### config.mk
export PLATFORM = asap7
export DESIGN_NAME = byte_packer
export DESIGN_NICKNAME = d
export VERILOG_FILES = /design/src/rtl/byte_packer.sv
export SDC_FILE = /design/constraint.sdc
export NUM_CORES = 1
export LEC_CHECK = 0
export BUFFER_PORTS_ARGS = -buffer_cell BUFx2_ASAP7_75t_R
export CAP_MARGIN = 0
export CORE_MARGIN = 1
export CORE_UTILIZATION = 29
export CORNER = TC
export DETAILED_ROUTE_END_ITERATION = 12
export HOLD_SLACK_MARGIN = 15.0
export PLACE_DENSITY = 0.48
export SETUP_SLACK_MARGIN = 20.0
export SYNTH_ARGS = -nofsm -noshare
export SYNTH_HDL_FRONTEND = slang
export SYNTH_SLANG_ARGS = --single-unit
### constraint.sdc
# times in ps, capacitances in fF
create_clock -name clock -period 390 [get_ports clock]
set_input_delay 39 -clock clock [delete_from_list [all_inputs] [get_ports clock]]
set_output_delay 39 -clock clock [all_outputs]
set_load 1 [all_outputs]
### src/rtl/byte_packer.sv
// Purpose : packs a ready/valid byte stream into N_BYTES-wide words, byte lane k = bits [8k+7:8k].
// Latency : 1 cycle from the completing byte's handshake to io_out_valid.
// Backpr. : one registered output word. io_in_ready drops while that word is stalled,
//           and assembly holds until the word drains. A drain and a new completion on the
//           same edge give back-to-back words with no bubble.
// Ports   : clock/reset (async, active-low); io_in_{valid,ready,bits,last} byte side;
//           io_out_{valid,ready,bits,mask} word side; io_offset = lane of the next accepted byte.
module byte_packer #(
    parameter  int N_BYTES = 4,
    localparam int OFFW    = (N_BYTES > 1) ? $clog2(N_BYTES) : 1,
    localparam int DW      = 8 * N_BYTES
) (
    input  logic              clock,
    input  logic              reset,
    input  logic              io_in_valid,
    output logic              io_in_ready,
    input  logic [7:0]        io_in_bits,
    input  logic              io_in_last,
    output logic              io_out_valid,
    input  logic              io_out_ready,
    output logic [DW-1:0]     io_out_bits,
    output logic [N_BYTES-1:0] io_out_mask,
    output logic [OFFW-1:0]   io_offset
);

    // Assembly register: the word being built
    logic [DW-1:0]      acc_q, acc_d;
    logic [N_BYTES-1:0] amask_q, amask_d;
    logic [OFFW-1:0]    cnt_q, cnt_d;

    // Output register: the finished word offered downstream
    logic [DW-1:0]      obits_q, obits_d;
    logic [N_BYTES-1:0] omask_q, omask_d;
    logic               ovalid_q, ovalid_d;

    logic               in_ready;
    logic               accept;
    logic               complete;
    logic [DW-1:0]      merged_bits;
    logic [N_BYTES-1:0] merged_mask;

    // Depends only on the output register and io_out_ready.
    // There is no combinational path from io_in_* to io_in_ready.
    assign in_ready = !ovalid_q || io_out_ready;

    always_comb begin
        accept   = io_in_valid && in_ready;
        complete = accept && ((cnt_q == OFFW'(N_BYTES - 1)) || io_in_last);

        // The assembly word with the incoming byte dropped into lane cnt
        merged_bits = acc_q;
        merged_mask = amask_q;
        for (int k = 0; k < N_BYTES; k++) begin
            if (cnt_q == OFFW'(k)) begin
                merged_bits[8*k +: 8] = io_in_bits;
                merged_mask[k]        = 1'b1;
            end
        end

        acc_d    = acc_q;
        amask_d  = amask_q;
        cnt_d    = cnt_q;
        obits_d  = obits_q;
        omask_d  = omask_q;
        ovalid_d = ovalid_q;

        if (ovalid_q && io_out_ready) begin
            ovalid_d = 1'b0;
        end

        if (accept) begin
            if (complete) begin
                // A completion in the same cycle as a drain overrides the clear above.
                obits_d  = merged_bits;
                omask_d  = merged_mask;
                ovalid_d = 1'b1;
                // Clearing acc here keeps unwritten lanes of the next word at zero.
                acc_d    = '0;
                amask_d  = '0;
                cnt_d    = '0;
            end else begin
                acc_d    = merged_bits;
                amask_d  = merged_mask;
                cnt_d    = cnt_q + OFFW'(1);
            end
        end
    end

    always_ff @(posedge clock or negedge reset) begin
        if (!reset) begin
            acc_q    <= '0;
            amask_q  <= '0;
            cnt_q    <= '0;
            obits_q  <= '0;
            omask_q  <= '0;
            ovalid_q <= 1'b0;
        end else begin
            acc_q    <= acc_d;
            amask_q  <= amask_d;
            cnt_q    <= cnt_d;
            obits_q  <= obits_d;
            omask_q  <= omask_d;
            ovalid_q <= ovalid_d;
        end
    end

    assign io_in_ready  = in_ready;
    assign io_out_valid = ovalid_q;
    assign io_out_bits  = obits_q;
    assign io_out_mask  = omask_q;
    assign io_offset    = cnt_q;

endmodule

==> metrics.txt, run 1 <==
Layout area overhead=22.3%; worst path arrival time=roughly 270 ps; IO buf count=52; Final period util=0.797; DIE WIDTH=15.4 µm; Mapped Cells=342; chip height=15.4 µm; final hold viol count=0; RSZ-0062 raised after global routing=no; Sequential Power Share=0.439; clock power share=0.248; predominant post-synthesis flop cell=DFFASRHQNx1; Num Clock Sinks=75; most common cell in the netlist=DFFASRHQNx1; CTS Buf Count=9; combinational cell fraction of total power=0.313; critical path required time=roughly 350 ps; Max Slew Vio Count=0; Initial Utilization=0.295; Via Count=3665; number of H-tree levels=3; drt pass-1 iters=4; global placer's final weighted congestion=approximately 0.55; Multi-input gate area=between 15 and 20 µm²; post-route ant nets=0; Syn Std Cell Area=around 52 µm²; Power Internal=0.445 mW; syn avg cell area=0.153 µm²; #FFs+latches synth=75; GRT overflow=0; drt drc=0; reg2reg path depth=5; Tot GR Track Use=0.0610; Distinct cells, synth=22; max-cap violations=0; CTS tree=done; hpwl dp=779 µm; sequential area share after synthesis=0.543; leakage power=39.5 nW; full die area=238 µm²; pre-CTS setup slack=87.2 ps; CP Launch Point=io_offset[0]; Async SR Flop Fraction=1.00; core region area=177 µm²; yosys warns=1; Final min period=between 300 and 400 ps; via/cell ratio=~6.3; Max VDD drop=between 3000 and 4000 µV; status=finished clean; row count=49; TNS Setup=0 ps; Worst slew margin=0.479; reg2reg start=io_offset[0]; Final Setup Violations=0; Setup Buffers After CTS=0; pin count of the biggest net entering global routing=76; highest clock rate=3.22 GHz; switching part of the total=0.340; clock insertion delay at the later pin of the skew report=64 ps; NetSw=between 0.2 and 0.25 mW; Synth area leader=DFFASRHQNx1; number of global-route vias before repair=3389; I/O pin cnt=53; flip-flop and latch area=28.4 µm²; Worst Path Max Fanout=15; Slew @ Worst Pin=167 ps; PnR worst setup slack=79.3 ps; share of cells above drive strength 1=0.293; CP Launch Type=flip-flop; first-pass GRT wire length=around 1800 µm; top post-synthesis cells by count=DFFASRHQNx1, INVx1, AOI21x1; DR iter-0 viols=a little under 80; PwrDens=10500 mW/mm²; Hold WC Path Type=in -> reg; Synth area leaders=DFFASRHQNx1, AOI21x1, OA211x2; fill count=901; Clock Skew=3.67 ps; Reg clk slew, reported paths=23 ps; Critical Path Sink Type=output port; top-area cell type share of the netlist area=0.543; critical path endpoint=io_offset[0]; Worst Path Class, Setup=reg -> out; DR WL/cell=1.99 µm; routed wire length=1160 µm; clk buf depth=2; Nets=492; clock root buffer=BUFx4; reg2reg setup slack=86 ps; RR Endpoint=io_out_bits[15]; Ant. Diodes=0
-- how the worst min path moves through the flow --
stage	cells past startpoint	startpoint	endpoint	slack, ps
floorplan	0	reset	acc_q[0]	18
global placement	1	io_out_bits[0]	io_out_bits[0]	58
detailed placement	1	acc_q[30]	acc_q[30]	58
CTS	3	reset	io_out_bits[10]	20
global route	4	io_out_ready	io_out_valid	18
finish	4	io_out_ready	io_out_valid	22
-- per-layer routing --
metal	up-vias	wire length, µm	track usage
M1	1340	-	-
M5	0	28	0.0147
M2	2105	472	0.138
M6	0	0	0
M4	37	89	0.0251
M3	183	568	0.120
M7	-	0	0
-- state kept, by name (all words and copies together), names as in the netlist --
register      cells
io_out_mask       4
io_out_valid      1
acc_q            32
io_out_bits      32
amask_q           4
io_offset         2
-- final cells by class --
class,instances,area share
sequential,75,0.444
clock buffer,16,0.0308
timing repair buffer,72,0.0857
tie,75,0.0513
inverter,67,0.0458
multi-input combinational,179,0.297
tap,98,0.0447
-- through the flow --
step	hold slack (ps)	power (mW)	util	instances	area (µm²)
after floorplan	17.8	0.449	-	416	55.5
after global placement	57.9	0.513	0.345	554	61.1
after detailed placement	58.1	0.514	0.345	554	61.1
after CTS	20.4	0.681	0.361	581	63.9
after global routing	18.2	0.704	0.361	582	64.0
final	22.1	0.674	0.361	582	64.0
-- critical path: stages, from the launching register on --
cell,delay (ps)
DFFASRHQNx1,72
BUFx3,40
INVx1,56
BUFx2,37
-- power by group through the flow --
stage	Combinational, mW	Clock, mW	Sequential [mW]
4_1_cts	0.214	0.171	0.296
3_3_place_gp	0.211	0	0.302
3_5_place_dp	0.211	0	0.302
2_1_floorplan	0.152	0	0.297
5_1_grt	0.226	0.178	0.300
6_report	0.211	0.167	0.296
-- timing repair --
| action | CTS | global route |
|---|---|---|
| hold buffers | 11 | 1 |
| gates resized for setup | 0 | 0 |
| endpoints found under the hold margin | 101 | 3 |
-- cells by family after synthesis --
| kind of cell | Yosys count | share of synthesized area |
|---|---|---|
| simple gates | 52 | 0.0914 |
| buf+inv | 87 | 0.0923 |
| other cells | 1 | 0.000836 |
| compound gates | 127 | 0.272 |
| flops | 75 | 0.543 |
-- cells in the final DEF (no fill, tap or decap), drive strengths merged --
cell type	synthesis	final
TIEHI	1	75
NAND2	20	20
BUF	20	88
OA211	32	32
OAI21	9	9
AOI21	34	34
AND2	4	4
OR3	2	2
AND3	7	7
DFFASRHQN	75	75
OA21	8	8
INV	67	67
OR2	1	1
OR4	8	8
AO21	28	28
AO22	16	16
NOR2	10	10
Note: power is estimated with default switching activity, not from simulation.
==> run 2, diff against run 1 <==
==> constraint.sdc (replaced) <==
# times in ps, capacitances in fF
create_clock -name clock -period 320 [get_ports clock]
set_input_delay 32 -clock clock [delete_from_list [all_inputs] [get_ports clock]]
set_output_delay 32 -clock clock [all_outputs]
set_load 1 [all_outputs]
==> metrics.txt, run 2 (synthesized netlist as in run 1, its figures left out) <==
Reg clk slew, reported paths=22 ps (about the same); RR Endpoint=io_out_bits[14]; Critical Path Sink Type=flip-flop; Worst slew margin=0.563 (+0.0833); drt drc=0 (unchanged); post-route insts no fill=589 (+1.2%); DR iter-0 viols=73 (-7.6%); post-route ant nets=0 (unchanged); Worst Path Max Fanout=13 (-2); Clock Skew=4.09 ps (+0.425 ps); Num Clock Sinks=75 (unchanged); DIE WIDTH=15.4 µm (unchanged); highest clock rate=about 3.6 GHz; Nets=499 (+1.4%); CP Launch Type=flip-flop; Setup Buffers After CTS=0 (unchanged); worst path arrival time=322 ps (+50 ps); I/O pin cnt=53 (unchanged); Layout area overhead=22.7%; number of global-route vias before repair=3367 (-0.65%); clk buf depth=2 (unchanged); pin count of the biggest net entering global routing=31 (-59%); leakage power=39.6 nW (+0.21%); DP Cell Count=557 (+0.54%); via/cell ratio=6.18 (-1.8%); TNS Setup=0 ps (unchanged); routed wire length=1150 µm (-0.95%); CTS Buf Count=9 (unchanged); row count=49 (unchanged); Max VDD drop=2490 µV (-20%); commonest cells after routing, fill and taps aside=DFFASRHQNx1, TIEHIx1, BUFx2, INVx1, AOI21x1; instance count on the critical path=4 (+1); Final Setup Violations=0 (unchanged); Max Slew Vio Count=0 (unchanged); CTS tree=done; clock root buffer=BUFx4; Ant. Diodes=0 (unchanged); Slew @ Worst Pin=140 ps (-26.7 ps); Area after DPL=61.4 µm² (+0.43%); CP Launch Point=io_offset[0]; critical path required time=363 ps (+12 ps); fin area=64.2 µm² (+0.39%); first-pass GRT wire length=1820 µm (-0.22%); reg2reg start=io_offset[0]; hold_ws=18.5 ps (-3.61 ps); hpwl dp=799 µm (+2.5%); reg2reg path depth=4 (-1); crit path buf inv count=1 (-2); number of H-tree levels=3 (unchanged); clock insertion delay at the later pin of the skew report=63 ps (about the same); chip height=15.4 µm (unchanged); GRT overflow=0 (unchanged); CP Cell Sequence=INVx1 -> NAND2x1 -> OA211x2 -> AOI21x1; full die area=238 µm² (unchanged); CP max-delay cell=DFFASRHQNx1; core region area=177 µm² (unchanged); Final min period=279 ps; RSZ-0062 raised after global routing=no; Via Count=3641 (-0.65%); drt pass-1 iters=4 (unchanged); max-cap violations=0 (unchanged); status=finished clean; IO buf count=52 (unchanged); Final period util=0.871; Hold WC Path Type=in -> reg; slowest stage delay, CP=81 ps (+9 ps); DR WL/cell=1.95 µm (-2.1%); Crit path max-delay family=flip-flops; global placer's final weighted congestion=0.549 (-0.92%); Tot GR Track Use=0.0606 (-0.000334); Worst Path Class, Setup=reg -> reg; Initial Utilization=0.295 (unchanged); PwrDens=12500 mW/mm² (+18%); reg2reg setup slack=41 ps (-45 ps); Hold Startpoint=io_in_bits[7]; share of cells above drive strength 1=0.303 (+0.0101); final hold viol count=0 (unchanged); critical path endpoint=io_out_bits[14]
[run 2: changes by cell type in the layout (fill, tap and decap cells not counted)]
cell,delta
BUFx2,+6
BUFx3,+3
BUFx8,-3
INVx3,+1
[run 2: cell type report]
| type | instances | area [µm²] |
|---|---|---|
| Fill cell | 922 | 113 |
| Sequential cell | 75 | 28.4 |
| Multi-Input combinational cell | 179 | 19.0 |
| Timing Repair Buffer | 79 | 6.04 |
| Tie cell | 75 | 3.28 |
| Inverter | 67 | 2.93 |
| Tap cell | 98 | 2.86 |
| Clock buffer | 15 | 1.59 |
| Clock inverter | 1 | 0.0729 |
[run 2: per-stage QoR]
stage / worst slack, ps / power [mW] / util
final: 41.4 / 0.800 / 0.362
after global routing: 27.4 / 0.837 / 0.362
after detailed placement: 41.1 / 0.628 / 0.346
after CTS: 37.3 / 0.809 / 0.362
after floorplan: 68.6 / 0.547 / -
after global placement: 43.0 / 0.627 / 0.346
[run 2: power breakdown]
| group | switching (mW) | internal (mW) | total (mW) | leakage (nW) |
|---|---|---|---|---|
| clock | 0.0927 | 0.0873 | 0.180 | 1.97 |
| sequential | 0.0511 | 0.311 | 0.362 | 12.4 |
| combinational | 0.135 | 0.122 | 0.258 | 25.2 |
[run 2: metal layers]
| layer | routed length, µm | global-route usage | up-vias |
|---|---|---|---|
| M1 | - | - | 1354 |
| M2 | 478 | 0.138 | 2107 |
| M3 | 565 | 0.119 | 147 |
| M4 | 79 | 0.0261 | 33 |
| M5 | 24 | 0.0129 | 0 |
| M6 | 0 | 0 | 0 |
| M7 | 0 | 0 | - |
[run 2: repair_timing]
item | CTS | global route
resized for setup | 0 | 0
endpoints found under the hold margin | 56 | 2
hold buffers | 14 | 2
[run 2: worst min-delay path by stage]
stage	end	slack, ps	cells past startpoint
2_1_floorplan	acc_q[0]	11	0
3_3_place_gp	io_out_bits[16]	58	1
3_5_place_dp	io_out_bits[27]	58	1
4_1_cts	acc_q[0]	16	3
5_1_grt	acc_q[15]	15	3
6_report	acc_q[7]	18	3
[run 2: worst register-to-register path: cells and delay by family (launching register included)]
| kind | cells | stage delay [ps] |
|---|---|---|
| buf+inv | 1 | 61 |
| simple gates | 1 | 52 |
| compound gates | 2 | 64 |
| flops | 1 | 81 |
==> run 3, diff against run 2 <==
--- a/config.mk
+++ b/config.mk
@@ -8,11 +8,11 @@
 export BUFFER_PORTS_ARGS = -buffer_cell BUFx2_ASAP7_75t_R
 export CAP_MARGIN = 0
 export CORE_MARGIN = 1
-export CORE_UTILIZATION = 29
+export CORE_UTILIZATION = 58
 export CORNER = TC
 export DETAILED_ROUTE_END_ITERATION = 12
 export HOLD_SLACK_MARGIN = 15.0
-export PLACE_DENSITY = 0.48
+export PLACE_DENSITY = 0.81
 export SETUP_SLACK_MARGIN = 20.0
 export SYNTH_ARGS = -nofsm -noshare
 export SYNTH_HDL_FRONTEND = slang
==> metrics.txt, run 3 (synthesized netlist as in run 1, its figures left out) <==
CTS tree=done; reg2reg start=io_offset[0]; clk buf depth=2 (unchanged); Final period util=0.900 (+0.0294); share of cells above drive strength 1=0.319 (+0.0152); Max VDD drop=3610 µV (+45%); Via Count=3759 (+3.2%); reg2reg path depth=5 (+1); Clock Skew=5.55 ps (+1.46 ps); Final Setup Violations=0 (unchanged); chip height=11.5 µm (-25%); IO buf count=52 (unchanged); PwrDens=12300 mW/mm² (-1.3%); reg2reg setup slack=32 ps (-9 ps); hpwl dp=718 µm (-10%); Worst slew margin=0.645 (+0.0821); I/O pin cnt=53 (unchanged); status=finished clean; Setup Buffers After CTS=0 (unchanged); CP Launch Type=flip-flop; DIE WIDTH=11.5 µm (-25%); full die area=132 µm² (-44%); DR WL/cell=1.84 µm (-5.3%); pin count of the biggest net entering global routing=53 (+71%); Layout area overhead=22.0%; Reg clk slew, reported paths=37 ps (+15 ps); CTS Buf Count=9 (unchanged); post-route ant nets=0 (unchanged); Nets=508 (+1.8%); Max Slew Vio Count=0 (unchanged); hold_ws=19.0 ps (+0.539 ps); first-pass GRT wire length=1680 µm (-7.4%); Worst Path Class, Setup=reg -> reg; PnR worst setup slack=32.0 ps (-9.42 ps); Final Util=0.735 (+0.373); fin area=63.8 µm² (-0.64%); critical path required time=364 ps (about the same); Hold Startpoint=io_in_last; Area after DPL=60.3 µm² (-1.7%); Final min period=288 ps (+9.42 ps); global placer's final weighted congestion=0.568 (+3.4%); via/cell ratio=6.63 (+7.2%); DR iter-0 viols=122 (+67%); commonest cells after routing, fill and taps aside=BUFx2, DFFASRHQNx1, TIEHIx1, INVx1, AOI21x1; Initial Utilization=0.603 (+0.308); drt drc=0 (unchanged); leakage power=39.9 nW (+0.90%); RR Endpoint=io_out_bits[16]; RSZ-0062 raised after global routing=no; clock root buffer=BUFx2; final hold viol count=0 (unchanged); Slew @ Worst Pin=114 ps (-26.3 ps); routed wire length=1050 µm (-8.9%); Ant. Diodes=0 (unchanged); Worst Path Max Fanout=14 (+1); Hold WC Path Type=in -> reg; most common cell after layout, fill and taps aside=BUFx2; Tot GR Track Use=0.0987 (+0.0381); core region area=86.8 µm² (-51%); TNS Setup=0 ps (unchanged); highest clock rate=3.47 GHz (-3.3%); drt pass-1 iters=4 (unchanged); row count=34 (-31%); max-cap violations=0 (unchanged); GRT overflow=0 (unchanged); Hold Path Sink=acc_q[4]; pre-CTS setup slack=23.5 ps (-17.6 ps); Num Clock Sinks=75 (unchanged); number of H-tree levels=3 (unchanged); clock insertion delay at the later pin of the skew report=64 ps (about the same); number of global-route vias before repair=3312 (-1.6%); Critical Path Sink Type=flip-flop; worst path arrival time=332 ps (+10 ps); hold-critical path depth=4 (+1)
run 3: worst max-delay path by stage:
stage                     cells after the start    startpoint               to
final                                         5  io_offset[0]  io_out_bits[16]
after global placement                        5  io_offset[0]  io_out_bits[13]
after CTS                                     3  io_offset[1]     io_offset[1]
after global routing                          5  io_offset[0]  io_out_bits[16]
after detailed placement                      5  io_offset[0]  io_out_bits[11]
after floorplan                               5  io_offset[1]  io_out_bits[10]
run 3: cell type report:
class | count | area, µm²
fillers | 465 | 22.9
clock inverters | 3 | 0.233
well taps | 68 | 1.98
clock buffers | 12 | 1.24
flip-flops and latches | 75 | 28.4
repair buffers | 88 | 6.66
inverters | 67 | 2.96
multi-input cells | 179 | 19.0
tie cells | 75 | 3.28
run 3: layer usage:
metal	up-vias	track usage	wire length, µm
M1	1371	-	-
M6	0	0	0
M7	-	0	0
M2	2030	0.231	345
M5	0	0.0325	38
M3	313	0.196	528
M4	45	0.0281	133
run 3: what timing repair did:
item / 4_1_cts / 5_1_grt
hold buffers: 26 / 1
endpoints found under the hold margin: 49 / 7
gates resized for setup: 1 / 1
endpoints found under the setup margin: 5 / 1
run 3: per-stage QoR:
step | total power, mW | instances
2_1_floorplan | 0.547 | 416
3_3_place_gp | 0.617 | 525
3_5_place_dp | 0.623 | 525
4_1_cts | 0.785 | 566
5_1_grt | 0.812 | 567
6_report | 0.784 | 567
run 3: power by group:
part	leakage (nW)	total, mW	switching [mW]	internal (mW)
clock network	1.72	0.163	0.0946	0.0687
registers	12.4	0.361	0.0513	0.310
logic	25.8	0.260	0.137	0.123
run 3: worst max-delay path, cell delays in order (launching register included):
cell and delay, ps:
DFFASRHQNx1 86, NOR2x2 35, OA21x2 48, BUFx3 37, OA211x2 45, AOI21x1 13
